===== src/rtl/sha256_pkg.sv =====
// Shared constants and state encoding for the SHA-256 message-word window.
package sha256_pkg;

    localparam int N_BLK_WORDS  = 16;
    localparam int N_ROUNDS_DEF = 64;

    localparam int TAP_M2  = 14;
    localparam int TAP_M7  = 9;
    localparam int TAP_M15 = 1;
    localparam int TAP_M16 = 0;

    typedef enum logic {
        LOAD   = 1'b0,
        EXPAND = 1'b1
    } state_e;

endpackage


===== src/rtl/sha256_w_regfile.sv =====
// 16-entry message window: indexed write while loading, shift-in while expanding.
// Entry 0 is the oldest word; all entries are exposed read-only.
module sha256_w_regfile
    import sha256_pkg::*;
#(
    parameter int WORD_W = 32
) (
    input  logic                                  clk,
    input  logic                                  rst,
    input  logic                                  wr_en,
    input  logic [3:0]                            wr_idx,
    input  logic [WORD_W-1:0]                     wr_data,
    input  logic                                  shift_en,
    input  logic [WORD_W-1:0]                     shift_data,
    output logic [N_BLK_WORDS-1:0][WORD_W-1:0]    win
);

    logic [N_BLK_WORDS-1:0][WORD_W-1:0] win_q;
    logic [N_BLK_WORDS-1:0][WORD_W-1:0] win_d;

    // Shift drops the oldest word and appends the freshly expanded one at the top.
    always_comb begin
        win_d = win_q;
        if (shift_en) begin
            win_d = {shift_data, win_q[N_BLK_WORDS-1:1]};
        end else if (wr_en) begin
            win_d[wr_idx] = wr_data;
        end
    end

    always_ff @(posedge clk) begin
        if (rst) begin
            win_q <= '0;
        end else begin
            win_q <= win_d;
        end
    end

    assign win = win_q;

endmodule


===== src/rtl/sha256_w_window.sv =====
// SHA-256 message-word window and sequencer: loads 16 words, streams W[0..N_ROUNDS-1].
// Optional macro SHA256_W_EARLY_OUT_EN forwards W[0..15] during the load beats.
module sha256_w_window
    import sha256_pkg::*;
#(
    parameter int WORD_W   = 32,
    parameter int N_ROUNDS = N_ROUNDS_DEF
) (
    input  logic              clk,
    input  logic              rst,
    input  logic              in_valid,
    output logic              in_ready,
    input  logic [WORD_W-1:0] in_word,
    output logic              out_valid,
    input  logic              out_ready,
    output logic [WORD_W-1:0] out_word,
    output logic [5:0]        out_t,
    output logic              done,
    output logic              sched_ena,
    output logic [WORD_W-1:0] sched_w_m2,
    output logic [WORD_W-1:0] sched_w_m7,
    output logic [WORD_W-1:0] sched_w_m15,
    output logic [WORD_W-1:0] sched_w_m16,
    input  logic [WORD_W-1:0] sched_w_t
);

    localparam logic [5:0] T_LAST = 6'(N_ROUNDS - 1);
    localparam logic [5:0] T_EXP  = 6'd16;
`ifdef SHA256_W_EARLY_OUT_EN
    localparam logic [5:0] T_START = 6'd16;
`else
    localparam logic [5:0] T_START = 6'd0;
`endif

    state_e     state_q, state_d;
    logic [3:0] cnt_q, cnt_d;
    logic [5:0] t_q, t_d;
    logic       done_q, done_d;
    logic       wr_en;
    logic       shift_en;

    logic [N_BLK_WORDS-1:0][WORD_W-1:0] win;

    sha256_w_regfile #(
        .WORD_W(WORD_W)
    ) u_regfile (
        .clk        (clk),
        .rst        (rst),
        .wr_en      (wr_en),
        .wr_idx     (cnt_q),
        .wr_data    (in_word),
        .shift_en   (shift_en),
        .shift_data (sched_w_t),
        .win        (win)
    );

    always_comb begin
        state_d   = state_q;
        cnt_d     = cnt_q;
        t_d       = t_q;
        done_d    = 1'b0;
        wr_en     = 1'b0;
        shift_en  = 1'b0;
        in_ready  = 1'b0;
        out_valid = 1'b0;
        out_word  = '0;
        out_t     = t_q;
        sched_ena = 1'b0;

        case (state_q)
            LOAD: begin
`ifdef SHA256_W_EARLY_OUT_EN
                in_ready  = out_ready;
                out_valid = in_valid;
                out_word  = in_word;
                out_t     = {2'b00, cnt_q};
`else
                in_ready  = 1'b1;
`endif
                if (in_valid && in_ready) begin
                    wr_en = 1'b1;
                    cnt_d = cnt_q + 4'd1;
                    if (cnt_q == 4'd15) begin
                        state_d = EXPAND;
                        cnt_d   = 4'd0;
                        t_d     = T_START;
                    end
                end
            end

            EXPAND: begin
                out_valid = 1'b1;
                if (t_q < T_EXP) begin
                    out_word = win[t_q[3:0]];
                end else begin
                    out_word  = sched_w_t;
                    sched_ena = 1'b1;
                end
                // The window only advances on an accepted expanded word, so taps hold during stalls.
                if (out_ready) begin
                    t_d      = t_q + 6'd1;
                    shift_en = (t_q >= T_EXP);
                    if (t_q == T_LAST) begin
                        state_d = LOAD;
                        cnt_d   = 4'd0;
                        t_d     = 6'd0;
                        done_d  = 1'b1;
                    end
                end
            end

            default: begin
                state_d = LOAD;
            end
        endcase
    end

    always_ff @(posedge clk) begin
        if (rst) begin
            state_q <= LOAD;
            cnt_q   <= 4'd0;
            t_q     <= 6'd0;
            done_q  <= 1'b0;
        end else begin
            state_q <= state_d;
            cnt_q   <= cnt_d;
            t_q     <= t_d;
            done_q  <= done_d;
        end
    end

    assign done        = done_q;
    assign sched_w_m2  = win[TAP_M2];
    assign sched_w_m7  = win[TAP_M7];
    assign sched_w_m15 = win[TAP_M15];
    assign sched_w_m16 = win[TAP_M16];

endmodule


===== config.mk =====
export PLATFORM = asap7
export DESIGN_NAME = sha256_w_window
export DESIGN_NICKNAME = d
export VERILOG_FILES = /design/src/rtl/sha256_pkg.sv /design/src/rtl/sha256_w_regfile.sv /design/src/rtl/sha256_w_window.sv
export SDC_FILE = /design/constraint.sdc
export NUM_CORES = 1
export LEC_CHECK = 0
export BUFFER_PORTS_ARGS = -buffer_cell BUFx2_ASAP7_75t_R
export CAP_MARGIN = 20
export CORE_UTILIZATION = 49
export CORNER = TC
export CTS_BUF_LIST = BUFx4_ASAP7_75t_R BUFx8_ASAP7_75t_R
export CTS_CLUSTER_DIAMETER = 30
export DETAILED_ROUTE_END_ITERATION = 7
export GPL_TIMING_DRIVEN = 0
export PLACE_DENSITY = 0.69
export SLEW_MARGIN = 5
export SYNTH_ARGS = -nofsm -noshare
export SYNTH_HDL_FRONTEND = slang
export SYNTH_HIERARCHICAL = 1
export SYNTH_MINIMUM_KEEP_SIZE = 0
export SYNTH_SLANG_ARGS = --single-unit

===== constraint.sdc =====
# times in ps, capacitances in fF
create_clock -name clk -period 540 [get_ports clk]
set_input_delay 54 -clock clk [delete_from_list [all_inputs] [get_ports clk]]
set_output_delay 54 -clock clk [all_outputs]
set_load 2 [all_outputs]

==> metrics.txt, run 1 <==
synthesized area per cell=between 0.1 and 0.15 µm²; DP Worst Slack=85.6 ps; post-synthesis compound-gate area fraction=32.1%; Area growth, synth to finish=9.00%; fin nets=4,524; Tcrit/Tclk final=98.1%; Final Critical Period=530 ps; Final Max Slew Viols=0; Buf/Inv on CP=3; Mapped Cells=4,123; Mapped Area=between 500 and 600 µm²; Core ar.=just over 0.001 mm²; Setup crit start kind=flop; cell family with most CP delay=simple AND/OR/NAND/NOR gates; combinational family with the most area after synthesis=compound AO/OA/AOI/OAI gates; max frequency=1.89 GHz; FF+latch count, synth=524; slew margin rel.=61.5%; syn nets=4,191; crit path DAT=~480 ps; CTS buffer count=70; Setup Skew=between 5 and 6 ps; Cell Rows=119; top-level I/O count=238; Max-Cap Viols=0; final number of setup-violating endpoints=0; share of layout cells above drive strength 1=35.9%; adder-cell area share of the yosys netlist=0%; routed wl M4=2280 µm; post-synthesis simple-gate area fraction=between 20 and 25%; global-route wire length before repair=23,000 µm; Pre-antenna DRT Iters=6; hold crit path type=in -> reg; slowest stage cell on the critical path=DFFHQNx1; dominant cell type by area after synthesis=DFFHQNx1; Yosys warnings=33; CP Max Fanout=10; Placer Congestion=0.673; Port Buffers=237; Antenna Cells=0; CTS sink cnt=524; Setup TNS Final=0 ps; CP cell instances=INVx1 > AND2x2 > BUFx2 > OA211x2 > OR4x1 > NAND3x1 > BUFx2; Finished Cell Area=555 µm²; crit end category=output pin; RSZ-0062 raised after global routing=no; pin count of the biggest net entering global routing=12; outcome=completed; GRT Overall Usage=16.2%; Required @ worst endpoint=slightly below 500 ps; worst r2r dst=u_regfile/win[26]; register area share after synthesis=~30%; Synth cell types=41; PnR worst setup slack=roughly 10 ps; grt ovf=0; CTS clk-pin slew, worst paths=16 ps; asr flop ratio synth=0%; fin util=53.6%; vias post-DR=42,200; Max VDD drop=2580 µV; root buf cell=BUFx8; commonest non-fill, non-tap cell in the layout=INVx1; hold path depth=3; Max H-tree Level=3; initial DRC count=1,382; top area cells in the synthesized netlist=DFFHQNx1, NAND2x1, AO221x1; Die W=roughly 34 µm; CTS tree=built; Synth Flop Type=DFFHQNx1; share of the synthesized area in the top cell type=30.0%; DRT M2 WL=just over 6000 µm; most frequent cells in the layout=INVx1, NAND2x1, BUFx2; Slew @ Worst Pin=around 120 ps; FF-to-FF Start=state_q; Min-Delay Endpoint=u_regfile/win[483]; DR WL M3=7740 µm; Die Y=34.2 µm; FILL cells=5,665; Starting Density=roughly half; vias per cell=about 9; Clock Path Buffers=3; Worst R2R Setup Slack=72 ps; post-DP HPWL=13,400 µm; Crit Path Category=reg -> out; Most common cell on crit path=BUFx2; WL final=around 17,000 µm; CP peak stage delay=66 ps; Crit path depth=7; Remaining DRCs=0; Clock Latency Late Sink=93 ps; min-delay src=sched_w_t[3]; reg2reg path depth=9; XOR/XNOR Fraction of Synth Area=less than 1%; Final Hold Viols=0; die area=roughly 0.0012 mm²; vias in the first global route=35,600; power per cell area=between 4000 and 5000 mW/mm²; Leak=0.561 µW; Routed wire per std cell=3.48 µm; Antenna Violating Nets Remaining=0; DP Area=535 µm²
-- per-stage QoR --
step / std cells / hold slack, ps / total power (µW)
2_1_floorplan: 4123 / 56.4 / 1390
3_3_place_gp: 4658 / 57.8 / 1450
3_5_place_dp: 4658 / 57.7 / 1450
4_1_cts: 4799 / 0.150 / 2480
5_1_grt: 4799 / 0.639 / 2530
6_report: 4799 / 8.05 / 2480
-- cell families after synthesis --
group / Yosys count
AND/OR/NAND/NOR: 1358
AO/OA/AOI/OAI: 1112
buffers and inverters: 1128
XOR/XNOR: 1
flip-flops: 524
-- where the power goes --
part | internal, µW | switching, µW
clock network | 620 | 439
registers | 1180 | 12.9
logic | 88.4 | 142
-- final cells by class --
| class | count | area [µm²] | share of cell area [%] |
|---|---|---|---|
| tap | 298 | 8.69 | 1.57 |
| sequential | 524 | 153 | 27.5 |
| clock inverter | 6 | 0.379 | 0.0683 |
| multi-input combinational | 2471 | 289 | 52.1 |
| timing repair buffer | 261 | 19.0 | 3.43 |
| clock buffer | 111 | 17.6 | 3.17 |
| inverter | 696 | 30.6 | 5.53 |
| buffer | 432 | 36.4 | 6.56 |
-- worst register-to-register path, stage delays in order, from the launching register on --
cell and delay, ps:
DFFHQNx1 62, BUFx2 40, INVx1 34, AND3x1 53, BUFx2 52, BUFx3 46
BUFx2 54, BUFx2 60, OA211x2 45, AOI211x1 11
-- synth_stat cells (71+ instances only) --
cell type / instances
INVx1: 688
NAND2x1: 684
DFFHQNx1: 524
OA211x2: 354
AO221x1: 320
BUFx2: 319
AND2x2: 198
AND3x1: 170
OR4x1: 135
OA221x2: 128
OAI22x1: 128
AOI211x1: 96
BUFx3: 71
-- flip-flops by register name (all words and copies together), names as in the netlist --
| register | count |
|---|---|
| done | 1 |
| cnt_q | 4 |
| state_q | 1 |
| out_t | 6 |
| u_regfile/win | 512 |
-- layer usage --
metal	vias to the layer above	global-route usage [%]	share of wire [%]
M1	15200	-	-
M2	23000	37.5	37
M3	3605	32.2	46
M4	379	6.17	14
M5	4	3.51	3.4
M6	0	0	0.0060
M7	-	0	0
-- worst max-delay path by stage --
stage,from,end,slack [ps]
6_report,out_t[1],out_word[14],10
5_1_grt,out_t[1],out_word[15],1
4_1_cts,out_t[1],out_word[13],10
3_5_place_dp,state_q,u_regfile/win[27],86
3_3_place_gp,state_q,u_regfile/win[27],86
2_1_floorplan,state_q,u_regfile/win[86],171
-- timing repair --
action                                  CTS  global route
resized for setup                         1             2
setup buffers                             0             0
endpoints found under the setup margin    3             4
hold buffers                             24             0
endpoints found under the hold margin    26             0
(Power assumes the default switching activity.)
==> run 2, diff against run 1 <==
--- a/config.mk
+++ b/config.mk
@@ -14,6 +14,7 @@
 export DETAILED_ROUTE_END_ITERATION = 7
 export GPL_TIMING_DRIVEN = 0
 export PLACE_DENSITY = 0.69
+export SETUP_SLACK_MARGIN = 15.0
 export SLEW_MARGIN = 5
 export SYNTH_ARGS = -nofsm -noshare
 export SYNTH_HDL_FRONTEND = slang
==> run 2 against run 1 <==
Non-clock buffer count up 2. Combinational power hardly changed. Setup slack better by 18 ps. Utilization hardly changed. Die area did not move. Clock power about the same. Largest cell class unchanged.
==> metrics.txt, run 2 (synthesized netlist as in run 1, its figures left out) <==
outcome=completed; CP peak stage delay=56 ps; CP cell instances=BUFx6f > BUFx3 > BUFx4f > BUFx4f > OA211x2 > OR4x1 > NAND3x1 > BUFx2; Cell Rows=about 120; Crit Path Category=reg -> out; initial DRC count=~1,300; commonest non-fill, non-tap cell in the layout=INVx1; slew margin rel.=between 60% and 70%; FILL cells=about 5,700; global-route wire length before repair=23,000 µm; fin cells=4,801; pin count of the biggest net entering global routing=12; Clock Latency Late Sink=92 ps; DP Area=535 µm²; Antenna Violating Nets Remaining=0; Max VDD drop=2590 µV; CTS buffer count=70; CTS tree=built; max frequency=1.95 GHz; max FFs per register=about 510; post-DP HPWL=roughly 13,000 µm; vias per cell=8.80; Antenna Cells=0; slowest stage cell on the critical path=OR4x1; Die W=approximately 34 µm; GRT Overall Usage=approximately 16%; RSZ-0062 raised after global routing=no; power per cell area=4470 mW/mm²; root buf cell=BUFx8; vias post-DR=42,300; hold_ws=roughly 7.4 ps; Clock Path Buffers=3; Tcrit/Tclk final=94.8%; vias in the first global route=35,600; Inst Count DP=4,658; Starting Density=49.2%; Finished Cell Area=between 500 and 600 µm²; CTS sink cnt=between 500 and 600; Die Y=34.2 µm; Routed wire per std cell=around 3.5 µm; Pre-antenna DRT Iters=8; Placer Congestion=0.673; cell family with most CP delay=buffers and inverters; Area growth, synth to finish=9.05%; Setup TNS Final=0 ps; hold crit path type=in -> reg; Setup Skew=5.25 ps; CP Max Fanout=10; Most common cell on crit path=BUFx4f; Final Max Slew Viols=0; Final Hold Viols=0; Slew @ Worst Pin=123 ps; Required @ worst endpoint=486 ps; Max H-tree Level=3; Core ar.=0.00103 mm²; die area=0.00117 mm²; grt ovf=0; final number of setup-violating endpoints=0; Buf/Inv on CP=5; fin util=between 50 and 60%; fin nets=4,526; Remaining DRCs=0; share of layout cells above drive strength 1=35.9%; Port Buffers=approximately 240; WL final=16,700 µm; most frequent cells in the layout=INVx1, NAND2x1, BUFx2; Leak=0.561 µW; Max-Cap Viols=0; Final Critical Period=between 500 and 600 ps; crit path DAT=458 ps; Setup crit start kind=flop; crit end category=output pin; top-level I/O count=around 240; CTS clk-pin slew, worst paths=between 15 and 20 ps
[run 2: cell count changes in the layout (fill, tap and decap cells not counted)]
| cell | change |
|---|---|
| INVx2 | +1 |
| BUFx2 | -2 |
| INVx1 | -1 |
| BUFx4f | +1 |
| BUFx3 | +3 |
[run 2: final timing paths]
check                     from                  to  cells after the start  slack [ps]
min reg2reg  u_regfile/win[24]   u_regfile/win[24]                      1          58
max                   out_t[0]        out_word[30]                      8          28
max reg2reg            state_q   u_regfile/win[27]                      9          73
min               sched_w_t[3]  u_regfile/win[483]                      3           7
[run 2: repair_timing]
item	4_1_cts	5_1_grt
hold buffers	24	0
endpoints found under the setup margin	10	16
setup buffers	0	2
gates resized for setup	2	5
endpoints found under the hold margin	26	0
[run 2: worst reg2reg max path, stage by stage (launching register included)]
cell      delay [ps]
DFFHQNx1          62
BUFx2             40
INVx1             34
AND3x1            54
BUFx2             52
BUFx3             47
BUFx2             54
BUFx2             59
OA211x2           44
AOI211x1          11
[run 2: final cells by class]
cell class | instances | area (µm²) | area share, %
buffer | 432 | 36.5 | 6.57
clock buffer | 111 | 17.6 | 3.17
clock inverter | 6 | 0.379 | 0.0683
inverter | 696 | 30.7 | 5.53
multi-input combinational | 2471 | 289 | 52.1
sequential | 524 | 153 | 27.5
tap | 298 | 8.69 | 1.57
timing repair buffer | 263 | 19.2 | 3.46
[run 2: stage by stage]
step / power (µW) / setup WS (ps)
2_1_floorplan: 1390 / 171
3_3_place_gp: 1450 / 86.0
3_5_place_dp: 1450 / 85.6
4_1_cts: 2480 / 16.2
5_1_grt: 2530 / 16.3
6_report: 2480 / 28.0
[run 2: power by group]
part	total [µW]	internal (µW)	leakage [µW]	switching [µW]
Combinational	230	88.4	0.423	141
Clock	1060	620	0.0239	438
Sequential	1190	1180	0.115	12.9
Total	2480	1890	0.561	593
[run 2: routing by layer]
| layer | vias up | global-route usage, % | wire length (µm) | share of wire, % |
|---|---|---|---|---|
| M7 | - | 0 | 0 | 0 |
| M6 | 0 | 0 | 0 | 0 |
| M5 | 0 | 3.51 | 557 | 3.3 |
| M4 | 356 | 6.21 | 2370 | 14 |
| M3 | 3730 | 32.2 | 7740 | 46 |
| M2 | 22900 | 37.4 | 6040 | 36 |
| M1 | 15200 | - | - | - |
==> run 3, diff against run 2 <==
--- a/config.mk
+++ b/config.mk
@@ -15,9 +15,6 @@
 export GPL_TIMING_DRIVEN = 0
 export PLACE_DENSITY = 0.69
 export SETUP_SLACK_MARGIN = 15.0
-export SLEW_MARGIN = 5
 export SYNTH_ARGS = -nofsm -noshare
 export SYNTH_HDL_FRONTEND = slang
-export SYNTH_HIERARCHICAL = 1
-export SYNTH_MINIMUM_KEEP_SIZE = 0
 export SYNTH_SLANG_ARGS = --single-unit
==> constraint.sdc (replaced) <==
# times in ps, capacitances in fF
create_clock -name clk -period 630 [get_ports clk]
set_input_delay 63 -clock clk [delete_from_list [all_inputs] [get_ports clk]]
set_output_delay 63 -clock clk [all_outputs]
set_load 2 [all_outputs]
==> run 3 against run 2 <==
Sequential power fell by 14%. Clock-buffer cell count unchanged. Clock skew rose by 2.3 ps. Routed wire length rose by 4.1%. Register-to-register slack improved by 150 ps. First-iteration DRC count shrank 14%. Critical path depth did not move. Critical endpoint is now out_word[31].
==> metrics.txt, run 3 <==
CP cell instances=INVx1 > AND2x2 > BUFx2 > BUFx2 > AOI22x1 > AND3x1 > AO21x1 > BUFx2; Slew @ Worst Pin=approximately 110 ps; vias per cell=9.55; Setup TNS Final=0 ps; Mapped Cells=3,565; Setup crit start kind=flop; Most common cell on crit path=BUFx2; Area growth, synth to finish=8.98%; crit path DAT=484 ps; CTS clk-pin slew, worst paths=~15 ps; Max VDD drop=approximately 1400 µV; Yosys warnings=1; Leak=about 0.54 µW; Synth cell types=39; Core ar.=954 µm²; vias post-DR=40,000; Die Y=33.1 µm; WL final=17,400 µm; final number of setup-violating endpoints=0; Antenna Cells=0; Final Hold Viols=0; Tcrit/Tclk final=between 80% and 90%; power per cell area=4110 mW/mm²; Crit Path Category=reg -> out; Gates resized, CTS repair=0; Clock Path Buffers=3; Buf/Inv on CP=4; syn nets=3,633; Synth Flop Type=DFFHQNx1; CTS buffer count=69; Final Max Slew Viols=0; Inst Count DP=4,063; RSZ-0062 raised after global routing=no; FILL cells=5,123; global-route wire length before repair=between 20,000 and 25,000 µm; Setup Skew=7.59 ps; pin count of the biggest net entering global routing=12; share of the synthesized area in the top cell type=around a third; Max H-tree Level=3; synthesized area per cell=0.133 µm²; fin cells=4,190; Pre-antenna DRT Iters=6; Clock Latency Late Sink=95 ps; vias in the first global route=between 30,000 and 40,000; dominant cell type by area after synthesis=DFFHQNx1; setup bufs post-CTS=0; Cell Rows=114; FF+latch count, synth=approximately 520; fin nets=between 3,000 and 4,000; Remaining DRCs=0; Placer Congestion=0.680; commonest non-fill, non-tap cell in the layout=BUFx2; asr flop ratio synth=0%; root buf cell=BUFx8; cell family with most CP delay=buffers and inverters; Mapped Area=473 µm²; routed wl M4=approximately 2800 µm; outcome=completed; CTS sink cnt=around 520; hold crit path type=in -> reg; DRT M2 WL=5740 µm; die area=between 0.001 and 0.0015 mm²; Port Buffers=around 210; share of layout cells above drive strength 1=45.8%; total power=2120 µW; slew margin rel.=66.7%; top area cells in the synthesized netlist=DFFHQNx1, AOI211x1, OA211x2; Hold-fix buffers, CTS=7; top-level I/O count=238; initial DRC count=between 1,000 and 1,500; slowest stage cell on the critical path=BUFx2; most frequent cells in the layout=BUFx2, DFFHQNx1, OA211x2; register area share after synthesis=32.3%; DR WL M3=8130 µm; Required @ worst endpoint=about 570 ps; max frequency=1.83 GHz; grt ovf=0; crit end category=output pin; hold_ws=roughly 4.2 ps; most frequent cells after synthesis=DFFHQNx1, OA211x2, BUFx2; GRT Overall Usage=18.2%; Routed wire per std cell=about 4.1 µm; post-DP HPWL=13,500 µm; count leader, synth=DFFHQNx1; Final Critical Period=547 ps; Die W=33.1 µm; CP Max Fanout=10; max FFs per register=slightly above 500; Starting Density=approximately half; CP peak stage delay=63 ps; Max-Cap Viols=0; CTS tree=built; Antenna Violating Nets Remaining=0
-- run 3: cell count changes in the layout (fill, tap and decap cells not counted), moves of 87 or more --
cell      previous run  this run
AO221x1            320        36
BUFx2              576       663
AOI22x1              0        93
OR4x1              135         2
NAND2x1            684       417
AND3x1             170        23
INVx1              687       168
AO21x1              39       261
OA221x2            128         0
AOI211x1            96       324
OA211x2            354       450
-- run 3: area by class of cell --
class	count	area [µm²]	share of cell area, %
multi-input combinational	2327	267	51.7
sequential	524	153	29.6
buffer	542	45.8	8.89
clock buffer	111	17.6	3.41
timing repair buffer	220	16.0	3.11
tap	286	8.34	1.62
inverter	172	7.58	1.47
clock inverter	8	0.496	0.0962
-- run 3: cells by family (layout without fill, tap and decap cells) --
family / after synthesis / after routing / synth area share [%]
compound gates: 1488 / 1488 / 40.4
simple gates: 837 / 837 / 15.9
buf+inv: 714 / 1053 / 11.3
flops: 524 / 524 / 32.3
xor+xnor: 2 / 2 / 0.0678
-- run 3: final timing paths --
check             depth (start not counted)  slack, ps               start                  to
setup / recovery                          8         83            out_t[1]        out_word[31]
hold / removal                            2          4       sched_w_t[29]  u_regfile.win[509]
setup reg to reg                          7        225            out_t[5]  u_regfile.win[475]
hold reg to reg                           1         58  u_regfile.win[372]  u_regfile.win[340]
-- run 3: stage by stage --
step,area (µm²),setup slack [ps],utilization [%]
global placement,497,196,52.1
finish,515,83.0,54.0
global route,515,79.3,54.0
detailed placement,497,195,52.1
floorplan,473,302,-
CTS,515,91.5,54.0
-- run 3: metal layers --
metal,track usage (%),vias up,share of wire [%]
M5,4.48,48,3.7
M4,6.72,548,16
M2,41.8,22000,33
M1,-,13300,-
M3,35.8,4102,47
M6,0.151,4,0.30
M7,0.192,-,0.12
-- run 3: where the power goes --
| group | total [µW] | leakage [µW] | switching [µW] | internal, µW |
|---|---|---|---|---|
| sequential | 1020 | 0.115 | 11.6 | 1010 |
| clock | 924 | 0.0240 | 392 | 532 |
| combinational | 178 | 0.403 | 111 | 67.2 |
-- run 3: worst register-to-register path: stages, from the launching register on --
cell and delay [ps]:
DFFHQNx1 86, NAND2x2 41, NAND3x1 47, BUFx3 41, BUFx2 56, BUFx3 49, OAI22x1 51, OA21x2 28
